[config.mk]
export PLATFORM = ihp-sg13g2
export DESIGN_NAME = gray_ptr_sync
export DESIGN_NICKNAME = d
export VERILOG_FILES = /design/src/rtl/fifo_pkg.sv /design/src/rtl/gray_to_bin.sv /design/src/rtl/gray_ptr_sync.sv
export SDC_FILE = /design/constraint.sdc
export NUM_CORES = 1
export LEC_CHECK = 0
export CORE_UTILIZATION = 40
export DETAILED_ROUTE_END_ITERATION = 8
export DONT_BUFFER_PORTS = 1
export MAX_ROUTING_LAYER = Metal4
export PLACE_DENSITY = 0.54
export SLEW_MARGIN = 20
export SYNTH_ARGS = -nofsm -noshare
export SYNTH_HDL_FRONTEND = slang
export SYNTH_SLANG_ARGS = --single-unit
[constraint.sdc]
create_clock -name clk -period 1.35 [get_ports clk]
set_input_delay 0.2025 -clock clk [delete_from_list [all_inputs] [get_ports clk]]
set_output_delay 0.2025 -clock clk [all_outputs]
set_load 0.01 [all_outputs]
[src/rtl/fifo_pkg.sv]
`default_nettype none
// ============================================================================
// Module      : fifo_pkg
// Description : Shared FIFO constants and Gray/binary conversion helpers.
// Revision    : 1.0  initial release
// ============================================================================
package fifo_pkg;

    localparam int MODE_EMPTY = 0;
    localparam int MODE_FULL  = 1;

    // The helpers work at a fixed maximum width. Narrower pointers are
    // zero-extended on the way in, which leaves both conversions unchanged.
    localparam int c_max_ptr_w = 32;

    function automatic logic [c_max_ptr_w-1:0] gray2bin(input logic [c_max_ptr_w-1:0] gray);
        logic [c_max_ptr_w-1:0] bin;
        bin[c_max_ptr_w-1] = gray[c_max_ptr_w-1];
        for (int i = c_max_ptr_w - 2; i >= 0; i--) begin
            bin[i] = bin[i+1] ^ gray[i];
        end
        return bin;
    endfunction

    function automatic logic [c_max_ptr_w-1:0] bin2gray(input logic [c_max_ptr_w-1:0] bin);
        return bin ^ (bin >> 1);
    endfunction

endpackage
`default_nettype wire

[src/rtl/gray_to_bin.sv]
`default_nettype none
// ============================================================================
// Module      : gray_to_bin
// Description : Combinational Gray-to-binary decode of a WIDTH-bit pointer.
// Revision    : 1.0  initial release
// ============================================================================
module gray_to_bin
    import fifo_pkg::*;
#(
    parameter int WIDTH = 6
)
(
    input  logic [WIDTH-1:0] gray,
    output logic [WIDTH-1:0] bin
);

    generate
        if (WIDTH < 1 || WIDTH > c_max_ptr_w) begin : g_width_check
            $error("gray_to_bin: WIDTH out of range");
        end
    endgenerate

    assign bin = WIDTH'(gray2bin(c_max_ptr_w'(gray)));

endmodule
`default_nettype wire

[src/rtl/gray_ptr_sync.sv]
`default_nettype none
// ============================================================================
// Module      : gray_ptr_sync
// Description : FIFO pointer synchronizer with Gray decode, level and
//               empty/full flag for the receiving clock domain.
// Revision    : 1.0  initial release
// ============================================================================
module gray_ptr_sync
    import fifo_pkg::*;
#(
    parameter int ADDR_WIDTH  = 5,
    parameter int SYNC_STAGES = 2,
    parameter int MODE        = MODE_EMPTY
)
(
    input  logic                clk,
    input  logic                reset,
    input  logic [ADDR_WIDTH:0] remote_ptr_gray,
    input  logic [ADDR_WIDTH:0] local_ptr,
    output logic [ADDR_WIDTH:0] sync_ptr_gray,
    output logic [ADDR_WIDTH:0] sync_ptr_bin,
    output logic                advance,
    output logic [ADDR_WIDTH:0] level,
    output logic                flag,
    output logic                gray_err
);

    localparam int c_ptr_w  = ADDR_WIDTH + 1;
    localparam int c_mask_w = $clog2(SYNC_STAGES + 2);
    localparam logic [c_mask_w-1:0] c_mask_init = c_mask_w'(SYNC_STAGES + 1);

    generate
        if (SYNC_STAGES < 2 || SYNC_STAGES > 4) begin : g_sync_stages_check
            $error("gray_ptr_sync: SYNC_STAGES must be in 2..4");
        end
        if (MODE != MODE_EMPTY && MODE != MODE_FULL) begin : g_mode_check
            $error("gray_ptr_sync: MODE must be 0 or 1");
        end
    endgenerate

    logic [ADDR_WIDTH:0] r_sync [SYNC_STAGES];
    logic [ADDR_WIDTH:0] r_sync_bin;
    logic [ADDR_WIDTH:0] r_prev_gray;
    logic                r_advance;
    logic                r_gray_err;
    logic [c_mask_w-1:0] r_mask_cnt;

    logic [ADDR_WIDTH:0] w_sync_last;
    logic [ADDR_WIDTH:0] w_decoded;
    logic [ADDR_WIDTH:0] w_gray_diff;
    logic                w_multi_bit;
    logic [ADDR_WIDTH:0] w_level;
    logic                w_flag;

    generate
        for (genvar i = 0; i < SYNC_STAGES; i++) begin : g_chain
            if (i == 0) begin : g_first
                always_ff @(posedge clk) begin
                    if (reset) begin
                        r_sync[i] <= '0;
                    end else begin
                        r_sync[i] <= remote_ptr_gray;
                    end
                end
            end else begin : g_next
                always_ff @(posedge clk) begin
                    if (reset) begin
                        r_sync[i] <= '0;
                    end else begin
                        r_sync[i] <= r_sync[i-1];
                    end
                end
            end
        end
    endgenerate

    assign w_sync_last = r_sync[SYNC_STAGES-1];

    gray_to_bin #(
        .WIDTH (c_ptr_w)
    ) u_decode (
        .gray (w_sync_last),
        .bin  (w_decoded)
    );

    // A nonzero value has at least two set bits iff clearing its lowest set bit leaves something.
    assign w_gray_diff = w_sync_last ^ r_prev_gray;
    assign w_multi_bit = (w_gray_diff & (w_gray_diff - c_ptr_w'(1))) != '0;

    // Hides the reset-to-live step while the chain refills after release.
    always_ff @(posedge clk) begin
        if (reset) begin
            r_mask_cnt <= c_mask_init;
        end else if (r_mask_cnt != '0) begin
            r_mask_cnt <= r_mask_cnt - c_mask_w'(1);
        end
    end

    always_ff @(posedge clk) begin
        if (reset) begin
            r_sync_bin  <= '0;
            r_advance   <= 1'b0;
            r_prev_gray <= '0;
            r_gray_err  <= 1'b0;
        end else begin
            r_sync_bin  <= w_decoded;
            r_advance   <= (w_decoded != r_sync_bin);
            r_prev_gray <= w_sync_last;
            if (w_multi_bit && (r_mask_cnt == '0)) begin
                r_gray_err <= 1'b1;
            end
        end
    end

    generate
        if (MODE == MODE_FULL) begin : g_full_side
            assign w_level = local_ptr - r_sync_bin;
            assign w_flag  = (local_ptr[ADDR_WIDTH] != r_sync_bin[ADDR_WIDTH]) &&
                             (local_ptr[ADDR_WIDTH-1:0] == r_sync_bin[ADDR_WIDTH-1:0]);
        end else begin : g_empty_side
            assign w_level = r_sync_bin - local_ptr;
            assign w_flag  = (r_sync_bin == local_ptr);
        end
    endgenerate

    assign sync_ptr_gray = w_sync_last;
    assign sync_ptr_bin  = r_sync_bin;
    assign advance       = r_advance;
    assign level         = w_level;
    assign flag          = w_flag;
    assign gray_err      = r_gray_err;

endmodule
`default_nettype wire
==> flow_metrics.env, run 1 <==
export IMPL_status="finished, final reports clean"
export IMPL_synth_area_leaders="dfrbpq_1 (55%), nor2b_1 (8.7%), xor2_1 (7.3%)"
export IMPL_drv_fanout=0
export IMPL_p_sw_frac=0.176
export IMPL_dp_cells=160
export IMPL_place_congestion=0.564
export IMPL_drtIter0Drc=50
export IMPL_htree_num_levels=2
export IMPL_crit_path_end_kind="output port"
export IMPL_period_share=0.984
export IMPL_metal2Wirelength_um=2270
export IMPL_ant_nets=0
export IMPL_drc=0
export IMPL_clk_latency_ns=0.19
export IMPL_p_int_uw=1350
export IMPL_cts_root_buffer="buf_4"
export IMPL_yosys_top_cells_count="dfrbpq_1 (27), nor2b_1 (23), xor2_1 (12)"
export IMPL_p_comb_frac=0.119
export IMPL_final_cell_area_mm2=0.00275
export IMPL_critical_path_startpoint_type="flop"
export IMPL_grt_max_degree=28
export IMPL_antenna_found_initial=0
export IMPL_ys_seq_area_frac=0.554
export IMPL_ys_dominant_reg_cell="dfrbpq_1"
export IMPL_grt_pass1_wl_um=5880
export IMPL_final_nets=186
export IMPL_rows=20
export IMPL_p_leak_uw=0.197
export IMPL_final_core_util=0.473
export IMPL_ioPinCount=35
export IMPL_grt_total_usage=0.0609
export IMPL_routedWlPerCell_um=22.1
export IMPL_synth_xor_area_frac=0.134
export IMPL_drtPass1Iterations=3
export IMPL_maxCapViolCount=0
export IMPL_min_path_type="input port to flop"
export IMPL_clock_power_share=0.184
export IMPL_initial_core_util=0.411
export IMPL_fmax_ghz=0.752
export IMPL_cts_sinks=27
export IMPL_taps=0
export IMPL_grt_pass1_vias=847
export IMPL_finalWorstPathRequiredPeriod_ns=1.33
export IMPL_path_max_fanout=3
export IMPL_critPathKind="flop to output port"
export IMPL_synth_cell_area_mm2=0.00239
export IMPL_routed_wl_um=3780
export IMPL_rsz0062_at_grt="true"
export IMPL_tightest_slew_ns=0.191
export IMPL_holdBufCountCts=0
export IMPL_synth_cell_types=24
export IMPL_ir_drop_v=0.00390
export IMPL_placedInstanceArea_mm2=0.00260
export IMPL_overflow=0
export IMPL_fillCellCount=365
export IMPL_yosysMostFrequentCell="dfrbpq_1"
export IMPL_regArea_mm2=0.00132
export IMPL_synth_compound_area_frac=0.0555
export IMPL_hold_viol=0
export IMPL_insertedDiodeCount=0
export IMPL_synth_cells=131
export IMPL_power_switching_uw=290
export IMPL_cts_buffers=5
export IMPL_skew_ns=0.00383
export IMPL_cts_tree="done"
export IMPL_syn_avg_cell_area_um2=18.2
export IMPL_yosys_area_share_simple=0.222
export IMPL_multi_input_area_mm2=0.00103
export IMPL_synth_warnings=1
export IMPL_coreArea_mm2=0.00581
export IMPL_die_y_um=112
export IMPL_worstPathArrival_ns=1.13
export IMPL_die_area_mm2=0.0126
export IMPL_final_max_slew_viol_count=0
export IMPL_vias=840
export IMPL_yosysTopAreaCellShare=0.554
export IMPL_ys_seq_elements=27
export IMPL_max_slew_margin=0.924
export IMPL_wl_metal3_um=1490
export IMPL_power_total_uw=1640
export IMPL_muxShareOfSynthArea=0.00760
export IMPL_dp_hpwl_um=2840
export IMPL_power_density_mw_per_mm2=598
export IMPL_route_metal4_wl_um=18
export IMPL_io_buffer_count=0
export IMPL_seqPwrFrac=0.697
export IMPL_area_growth_pct=15.1
export IMPL_whs_ns=0.0563
export IMPL_synth_top_area_cell="dfrbpq_1"
export IMPL_fin_cells=171
export IMPL_via_per_inst=4.91
export IMPL_ctsLongestPathBuffers=2
export IMPL_synth_comb_area_leader="simple AND/OR/NAND/NOR gates"
export IMPL_setup_viol=0
export IMPL_crit_required_ns=1.15
export IMPL_die_w_um=112
export IMPL_path_clk_slew_ns=0.05
export IMPL_drive_gt1_frac=0.0760
==> final timing paths <==
check | from | endpoint | slack (ns) | depth (start not counted)
worst max-delay path | sync_ptr_bin[1]$_SDFF_PP0_ | level[5] | 0.02 | 6
worst min-delay path | reset | advance$_SDFF_PP0_ | 0.06 | 1
worst max register to register | r_sync[1][4]$_SDFF_PP0_ | gray_err$_SDFFE_PP0P_ | 0.15 | 7
worst min register to register | r_sync[0][4]$_SDFF_PP0_ | r_sync[1][4]$_SDFF_PP0_ | 0.26 | 1
==> cell usage in the layout (no fill, tap or decap) <==
| cell type | synthesis | layout |
|---|---|---|
| tiehi | 1 | 27 |
| dfrbpq_1 | 27 | 26 |
| nor2b_1 | 23 | 22 |
| xor2_1 | 12 | 12 |
| buf_1 | 5 | 12 |
| xnor2_1 | 10 | 10 |
| nor2_1 | 10 | 8 |
| nand2_1 | 6 | 6 |
| nand2b_1 | 5 | 5 |
| inv_1 | 4 | 5 |
| o21ai_1 | 5 | 5 |
| buf_4 | 0 | 5 |
| or3_1 | 4 | 4 |
| nand3_1 | 3 | 3 |
| a21oi_2 | 0 | 2 |
| nor2_2 | 0 | 2 |
| nand3b_1 | 2 | 2 |
| a21o_1 | 2 | 2 |
| a21oi_1 | 4 | 2 |
| nor2b_2 | 0 | 1 |
| mux2_1 | 1 | 1 |
| and4_1 | 1 | 1 |
| and2_1 | 1 | 1 |
| nor4_2 | 0 | 1 |
| and3_1 | 1 | 1 |
| nor3_1 | 1 | 1 |
| a22oi_1 | 1 | 1 |
| a221oi_1 | 1 | 1 |
| buf_2 | 0 | 1 |
| dfrbpq_2 | 0 | 1 |
==> what timing repair did <==
item,in CTS,in global routing
setup buffers,3,2
endpoints found under the setup margin,2,3
resized for setup,5,2
pin swaps,3,3
==> final cells by class <==
cell class                 count  area share
sequential                    27       0.482
tie                           27      0.0713
inverter                       4     0.00792
clock inverter                 1     0.00198
timing repair buffer          13      0.0350
multi-input combinational     94       0.376
clock buffer                   5      0.0264
==> worst max-delay path, stage by stage (launching register included) <==
cell      delay (ns)
dfrbpq_2        0.19
nor2b_2         0.12
a21oi_2         0.05
o21ai_1         0.18
a21oi_2         0.13
or3_1           0.16
and4_1          0.10
==> state kept, by name, indices dropped and copies added (netlist names) <==
signal,cells
r_mask_cnt,2
r_prev_gray,5
gray_err,1
sync_ptr_bin,6
r_sync,12
advance,1
==> metrics by stage <==
step / setup TNS [ns] / setup WS (ns)
after detailed placement: 0 / 0.0501
after global placement: 0 / 0.124
final: 0 / 0.0210
after global routing: -0.119 / -0.0817
after CTS: 0 / 0.00458
after floorplan: 0 / 0.171
==> logic make-up after synthesis <==
family / Yosys count
xor+xnor: 22
flops: 27
mux: 1
compound gates: 13
other cells: 1
simple gates: 58
buf+inv: 9
==> metal layers <==
metal   share of wire  global-route usage  vias to the layer above
Metal4         0.0048                   0                        0
Metal3           0.39              0.0587                        2
Metal2           0.60               0.125                      340
Metal1              -                   -                      498
Metal5              0                   -                        -
==> power by group through the flow <==
stage | logic, uW | clock network [uW] | registers (uW)
floorplan | 144 | 0 | 1160
global placement | 174 | 0 | 1160
detailed placement | 180 | 0 | 1160
CTS | 191 | 320 | 1150
global route | 218 | 350 | 1150
finish | 196 | 303 | 1150
No activity file was read; power rests on OpenSTA's default activity.
==> run 2: changes to the inputs <==
--- a/config.mk
+++ b/config.mk
@@ -5,11 +5,12 @@
 export SDC_FILE = /design/constraint.sdc
 export NUM_CORES = 1
 export LEC_CHECK = 0
+export CORE_ASPECT_RATIO = 1.4
 export CORE_UTILIZATION = 40
 export DETAILED_ROUTE_END_ITERATION = 8
 export DONT_BUFFER_PORTS = 1
 export MAX_ROUTING_LAYER = Metal4
-export PLACE_DENSITY = 0.54
+export REMOVE_ABC_BUFFERS = 1
 export SLEW_MARGIN = 20
 export SYNTH_ARGS = -nofsm -noshare
 export SYNTH_HDL_FRONTEND = slang
==> run 2 against run 1 <==
Against the previous run: the run now ends with setup timing unresolved; non-clock buffer count down 3; wire length shrank 0.90%; clock skew about the same.
==> flow_metrics.env, run 2 (same netlist as run 1, synthesis figures left out) <==
export IMPL_maxCapViolCount=0
export IMPL_die_area_mm2=0.0127
export IMPL_initial_core_util=0.424
export IMPL_rsz0062_at_grt="true"
export IMPL_final_nets=183
export IMPL_die_w_um=100
export IMPL_fillCellCount=337
export IMPL_crit_required_ns=1.15
export IMPL_max_stage_delay_ns=0.20
export IMPL_drc=0
export IMPL_cts_sinks=27
export IMPL_top_register="r_sync"
export IMPL_grt_pass1_vias=847
export IMPL_tightest_slew_ns=0.193
export IMPL_final_max_slew_viol_count=0
export IMPL_layout_common_cells="tiehi (27), dfrbpq_1 (26), nor2b_1 (22)"
export IMPL_clk_latency_ns=0.19
export IMPL_grt_total_usage=0.0588
export IMPL_timing_final_ws_setup_ns=-0.0157
export IMPL_cts_buffers=5
export IMPL_period_share=1.01
export IMPL_place_congestion=0.583
export IMPL_cts_root_buffer="buf_4"
export IMPL_route_metal4_wl_um=86
export IMPL_hold_viol=0
export IMPL_fin_cells=168
export IMPL_drtPass1Iterations=4
export IMPL_min_path_type="input port to flop"
export IMPL_vias=881
export IMPL_drv_fanout=0
export IMPL_coreArea_mm2=0.00563
export IMPL_insertedDiodeCount=0
export IMPL_path_clk_slew_ns=0.05
export IMPL_dp_cells=158
export IMPL_routedWlPerCell_um=22.3
export IMPL_ctsLongestPathBuffers=2
export IMPL_metal2Wirelength_um=2210
export IMPL_overflow=0
export IMPL_cts_tree="done"
export IMPL_area_growth_pct=14.4
export IMPL_fmax_ghz=0.732
export IMPL_routed_wl_um=3740
export IMPL_critPathSlowestCell="dfrbpq_2"
export IMPL_status="complete, but fails checks"
export IMPL_final_core_util=0.485
export IMPL_largest_reg_flops=12
export IMPL_holdBufCountCts=0
export IMPL_max_slew_margin=0.923
export IMPL_setup_viol=1
export IMPL_die_y_um=126
export IMPL_crit_path_end_kind="output port"
export IMPL_final_cell_area_mm2=0.00273
export IMPL_wl_metal3_um=1440
export IMPL_ir_drop_v=0.00475
export IMPL_dp_slack_ns=0.0868
export IMPL_placedInstanceArea_mm2=0.00258
export IMPL_crit_chain="nor2b_2 -> a21oi_2 -> o21ai_1 -> buf_2 -> nor2_2 -> nand2_1 -> and4_1"
export IMPL_io_buffer_count=0
export IMPL_mostFrequentLayoutCell="tiehi"
export IMPL_power_density_mw_per_mm2=600
export IMPL_antenna_found_initial=0
export IMPL_power_total_uw=1640
export IMPL_ioPinCount=35
export IMPL_critical_path_startpoint_type="flop"
export IMPL_drtIter0Drc=38
export IMPL_taps=0
export IMPL_via_per_inst=5.24
export IMPL_critPathKind="flop to output port"
export IMPL_failed_checks="setup timing"
export IMPL_ant_nets=0
export IMPL_grt_max_degree=28
export IMPL_finalWorstPathRequiredPeriod_ns=1.37
export IMPL_skew_ns=0.00338
export IMPL_drive_gt1_frac=0.0833
export IMPL_grt_pass1_wl_um=5690
export IMPL_path_max_fanout=4
export IMPL_rows=23
export IMPL_p_leak_uw=0.190
export IMPL_htree_num_levels=2
export IMPL_worstPathArrival_ns=1.16
run 2: path summary, 6_finish.rpt:
| path | startpoint | endpoint | slack (ns) | cells past startpoint |
|---|---|---|---|---|
| max | sync_ptr_bin[1]$_SDFF_PP0_ | level[5] | -0.02 | 7 |
| min | reset | r_sync[1][5]$_SDFF_PP0_ | 0.05 | 1 |
| max reg2reg | r_sync[1][5]$_SDFF_PP0_ | advance$_SDFF_PP0_ | 0.16 | 6 |
| min reg2reg | r_sync[0][5]$_SDFF_PP0_ | r_sync[1][5]$_SDFF_PP0_ | 0.25 | 1 |
run 2: layout make-up:
cell class / count / area, um2 / area share
multi-input cells: 94 / 1040 / 0.380
clock inverters: 1 / 5.44 / 0.00199
clock buffers: 5 / 72.6 / 0.0266
flip-flops and latches: 27 / 1320 / 0.485
tie cells: 27 / 196 / 0.0717
repair buffers: 10 / 74.4 / 0.0272
inverters: 4 / 21.8 / 0.00797
run 2: repair_timing:
action	in CTS	in global routing
setup endpoints to repair	2	4
pin swaps	2	4
resized for setup	3	6
setup buffers	2	2
run 2: where the power goes:
group,internal (uW),switching (uW)
Combinational,89.4,106
Sequential,1130,22.6
Clock,139,156
Total,1350,284
run 2: metal layers:
layer,vias to the layer above,GRT usage,share of wire
Metal1,494,-,-
Metal2,368,0.120,0.59
Metal3,19,0.0570,0.39
Metal4,0,0,0.023
Metal5,-,-,0
run 2: critical path: cells and delay by family, from the launching register on:
| kind | cells | cell delay [ns] |
|---|---|---|
| and+or+nand+nor | 4 | 0.42 |
| AOI/OAI and AO/OA | 2 | 0.21 |
| DFF | 1 | 0.20 |
| buffers and inverters | 1 | 0.13 |
run 2: stage by stage:
stage,TNS [ns],hold slack [ns]
after CTS,0,0.0560
after global routing,-0.271,0.0539
after detailed placement,0,0.245
final,-0.0157,0.0548
after global placement,0,0.245
after floorplan,0,0.243
==> run 3: changes to the inputs <==
--- a/config.mk
+++ b/config.mk
@@ -11,6 +11,7 @@
 export DONT_BUFFER_PORTS = 1
 export MAX_ROUTING_LAYER = Metal4
 export REMOVE_ABC_BUFFERS = 1
+export SKIP_LAST_GASP = 1
 export SLEW_MARGIN = 20
 export SYNTH_ARGS = -nofsm -noshare
 export SYNTH_HDL_FRONTEND = slang
==> run 3 against run 2 <==
Against the previous run: the run still ends with setup timing unresolved; critical path depth did not move; combinational power about the same; hold slack did not move; largest cell class unchanged; highest routed layer unchanged; core utilization unchanged; wire length is the same; largest power group unchanged; critical path type unchanged; first-iteration DRC count unchanged; register-to-register slack about the same; via count unchanged; die area stayed put.
==> flow_metrics.env, run 3 (same netlist as run 1, synthesis figures left out) <==
export IMPL_status="complete, but fails checks"
export IMPL_failed_checks="setup timing"
export IMPL_ctsLongestPathBuffers=2
export IMPL_p_sw_frac=0.173
export IMPL_critPathSlowestCell="dfrbpq_2"
export IMPL_period_share=1.01
export IMPL_cts_tree="done"
export IMPL_rsz0062_at_grt="true"
export IMPL_routedWlPerCell_um=22.3
export IMPL_layout_common_cells="tiehi (27), dfrbpq_1 (26), nor2b_1 (22)"
export IMPL_r2r_slack_ns=0.16
export IMPL_grt_max_degree=28
export IMPL_coreArea_mm2=0.00563
export IMPL_fmax_ghz=0.732
export IMPL_area_growth_pct=14.4
export IMPL_cts_buffers=5
export IMPL_whs_ns=0.0548
export IMPL_power_switching_uw=284
export IMPL_holdBufCountCts=0
export IMPL_ant_nets=0
export IMPL_cts_root_buffer="buf_4"
export IMPL_vias=881
export IMPL_cts_sinks=27
export IMPL_p_int_uw=1350
export IMPL_antenna_found_initial=0
export IMPL_largest_reg_flops=12
export IMPL_final_nets=183
export IMPL_grt_pass1_vias=847
export IMPL_seqPwrFrac=0.701
export IMPL_die_y_um=126
export IMPL_top_register="r_sync"
export IMPL_worstPathArrival_ns=1.16
export IMPL_routed_wl_um=3740
export IMPL_setup_viol=1
export IMPL_max_stage_delay_ns=0.20
export IMPL_power_total_uw=1640
export IMPL_clk_latency_ns=0.19
export IMPL_hold_viol=0
export IMPL_skew_ns=0.00338
export IMPL_clock_power_share=0.180
export IMPL_path_max_fanout=4
export IMPL_crit_path_end_kind="output port"
export IMPL_p_leak_uw=0.190
export IMPL_finalWorstPathRequiredPeriod_ns=1.37
export IMPL_timing_final_ws_setup_ns=-0.0157
export IMPL_max_slew_margin=0.923
export IMPL_power_density_mw_per_mm2=600
export IMPL_io_buffer_count=0
export IMPL_drv_fanout=0
export IMPL_p_comb_frac=0.119
export IMPL_final_max_slew_viol_count=0
export IMPL_place_congestion=0.583
export IMPL_crit_chain="nor2b_2 -> a21oi_2 -> o21ai_1 -> buf_2 -> nor2_2 -> nand2_1 -> and4_1"
export IMPL_taps=0
export IMPL_grt_pass1_wl_um=5690
export IMPL_drtPass1Iterations=4
export IMPL_maxCapViolCount=0
export IMPL_grt_total_usage=0.0588
export IMPL_min_path_type="input port to flop"
export IMPL_rows=23
export IMPL_ioPinCount=35
export IMPL_critical_path_startpoint_type="flop"
export IMPL_ir_drop_v=0.00475
export IMPL_drc=0
export IMPL_cp_buffers_inverters=1
export IMPL_critPathKind="flop to output port"
export IMPL_drtIter0Drc=38
export IMPL_initial_core_util=0.424
export IMPL_path_clk_slew_ns=0.05
export IMPL_path_delay_family="simple AND/OR/NAND/NOR gates"
export IMPL_die_w_um=100
export IMPL_mostFrequentLayoutCell="tiehi"
export IMPL_htree_num_levels=2
export IMPL_drive_gt1_frac=0.0833
export IMPL_crit_required_ns=1.15
export IMPL_tightest_slew_ns=0.193
export IMPL_final_core_util=0.485
export IMPL_die_area_mm2=0.0127
export IMPL_via_per_inst=5.24
export IMPL_overflow=0
export IMPL_insertedDiodeCount=0
[run 3: power by group through the flow]
stage | clock network, uW | logic, uW | registers, uW
finish | 295 | 195 | 1150
global route | 341 | 218 | 1150
CTS | 307 | 187 | 1150
detailed placement | 0 | 179 | 1160
global placement | 0 | 170 | 1160
floorplan | 0 | 137 | 1160
[run 3: worst paths after layout]
| path | end | start | cells after the start |
|---|---|---|---|
| min | r_sync[1][5]$_SDFF_PP0_ | reset | 1 |
| max | level[5] | sync_ptr_bin[1]$_SDFF_PP0_ | 7 |
| max reg2reg | advance$_SDFF_PP0_ | r_sync[1][5]$_SDFF_PP0_ | 6 |
| min reg2reg | r_sync[1][5]$_SDFF_PP0_ | r_sync[0][5]$_SDFF_PP0_ | 1 |
[run 3: per-stage QoR]
stage	instances	instance area, um2	setup WS, ns	TNS [ns]
4_1_cts	166	2690	0.00946	0
2_1_floorplan	152	2540	0.171	0
3_3_place_gp	158	2580	0.156	0
3_5_place_dp	158	2580	0.0868	0
5_1_grt	168	2730	-0.119	-0.271
6_report	168	2730	-0.0157	-0.0157
[run 3: worst reg2reg max path, delay by kind of cell (launching register included)]
kind | cells | stage delay [ns]
DFF | 1 | 0.21
AOI/OAI and AO/OA | 2 | 0.17
xor gates and xnor gates | 3 | 0.53
and+or+nand+nor | 1 | 0.18
[run 3: area by class of cell]
cell class	instances	area (um2)
fillers	337	2900
flip-flops and latches	27	1320
multi-input cells	94	1040
tie cells	27	196
repair buffers	10	74.4
clock buffers	5	72.6
inverters	4	21.8
clock inverters	1	5.44
[run 3: repair_timing]
action / in CTS / in global routing
endpoints found under the setup margin: 2 / 4
setup buffers: 2 / 2
pin swaps: 2 / 4
gates resized for setup: 3 / 6
[run 3: metal layers]
metal	vias to the layer above	routed length (um)	GRT usage
Metal1	494	-	-
Metal2	368	2210	0.120
Metal3	19	1440	0.0570
Metal4	0	86	0
Metal5	-	0	-
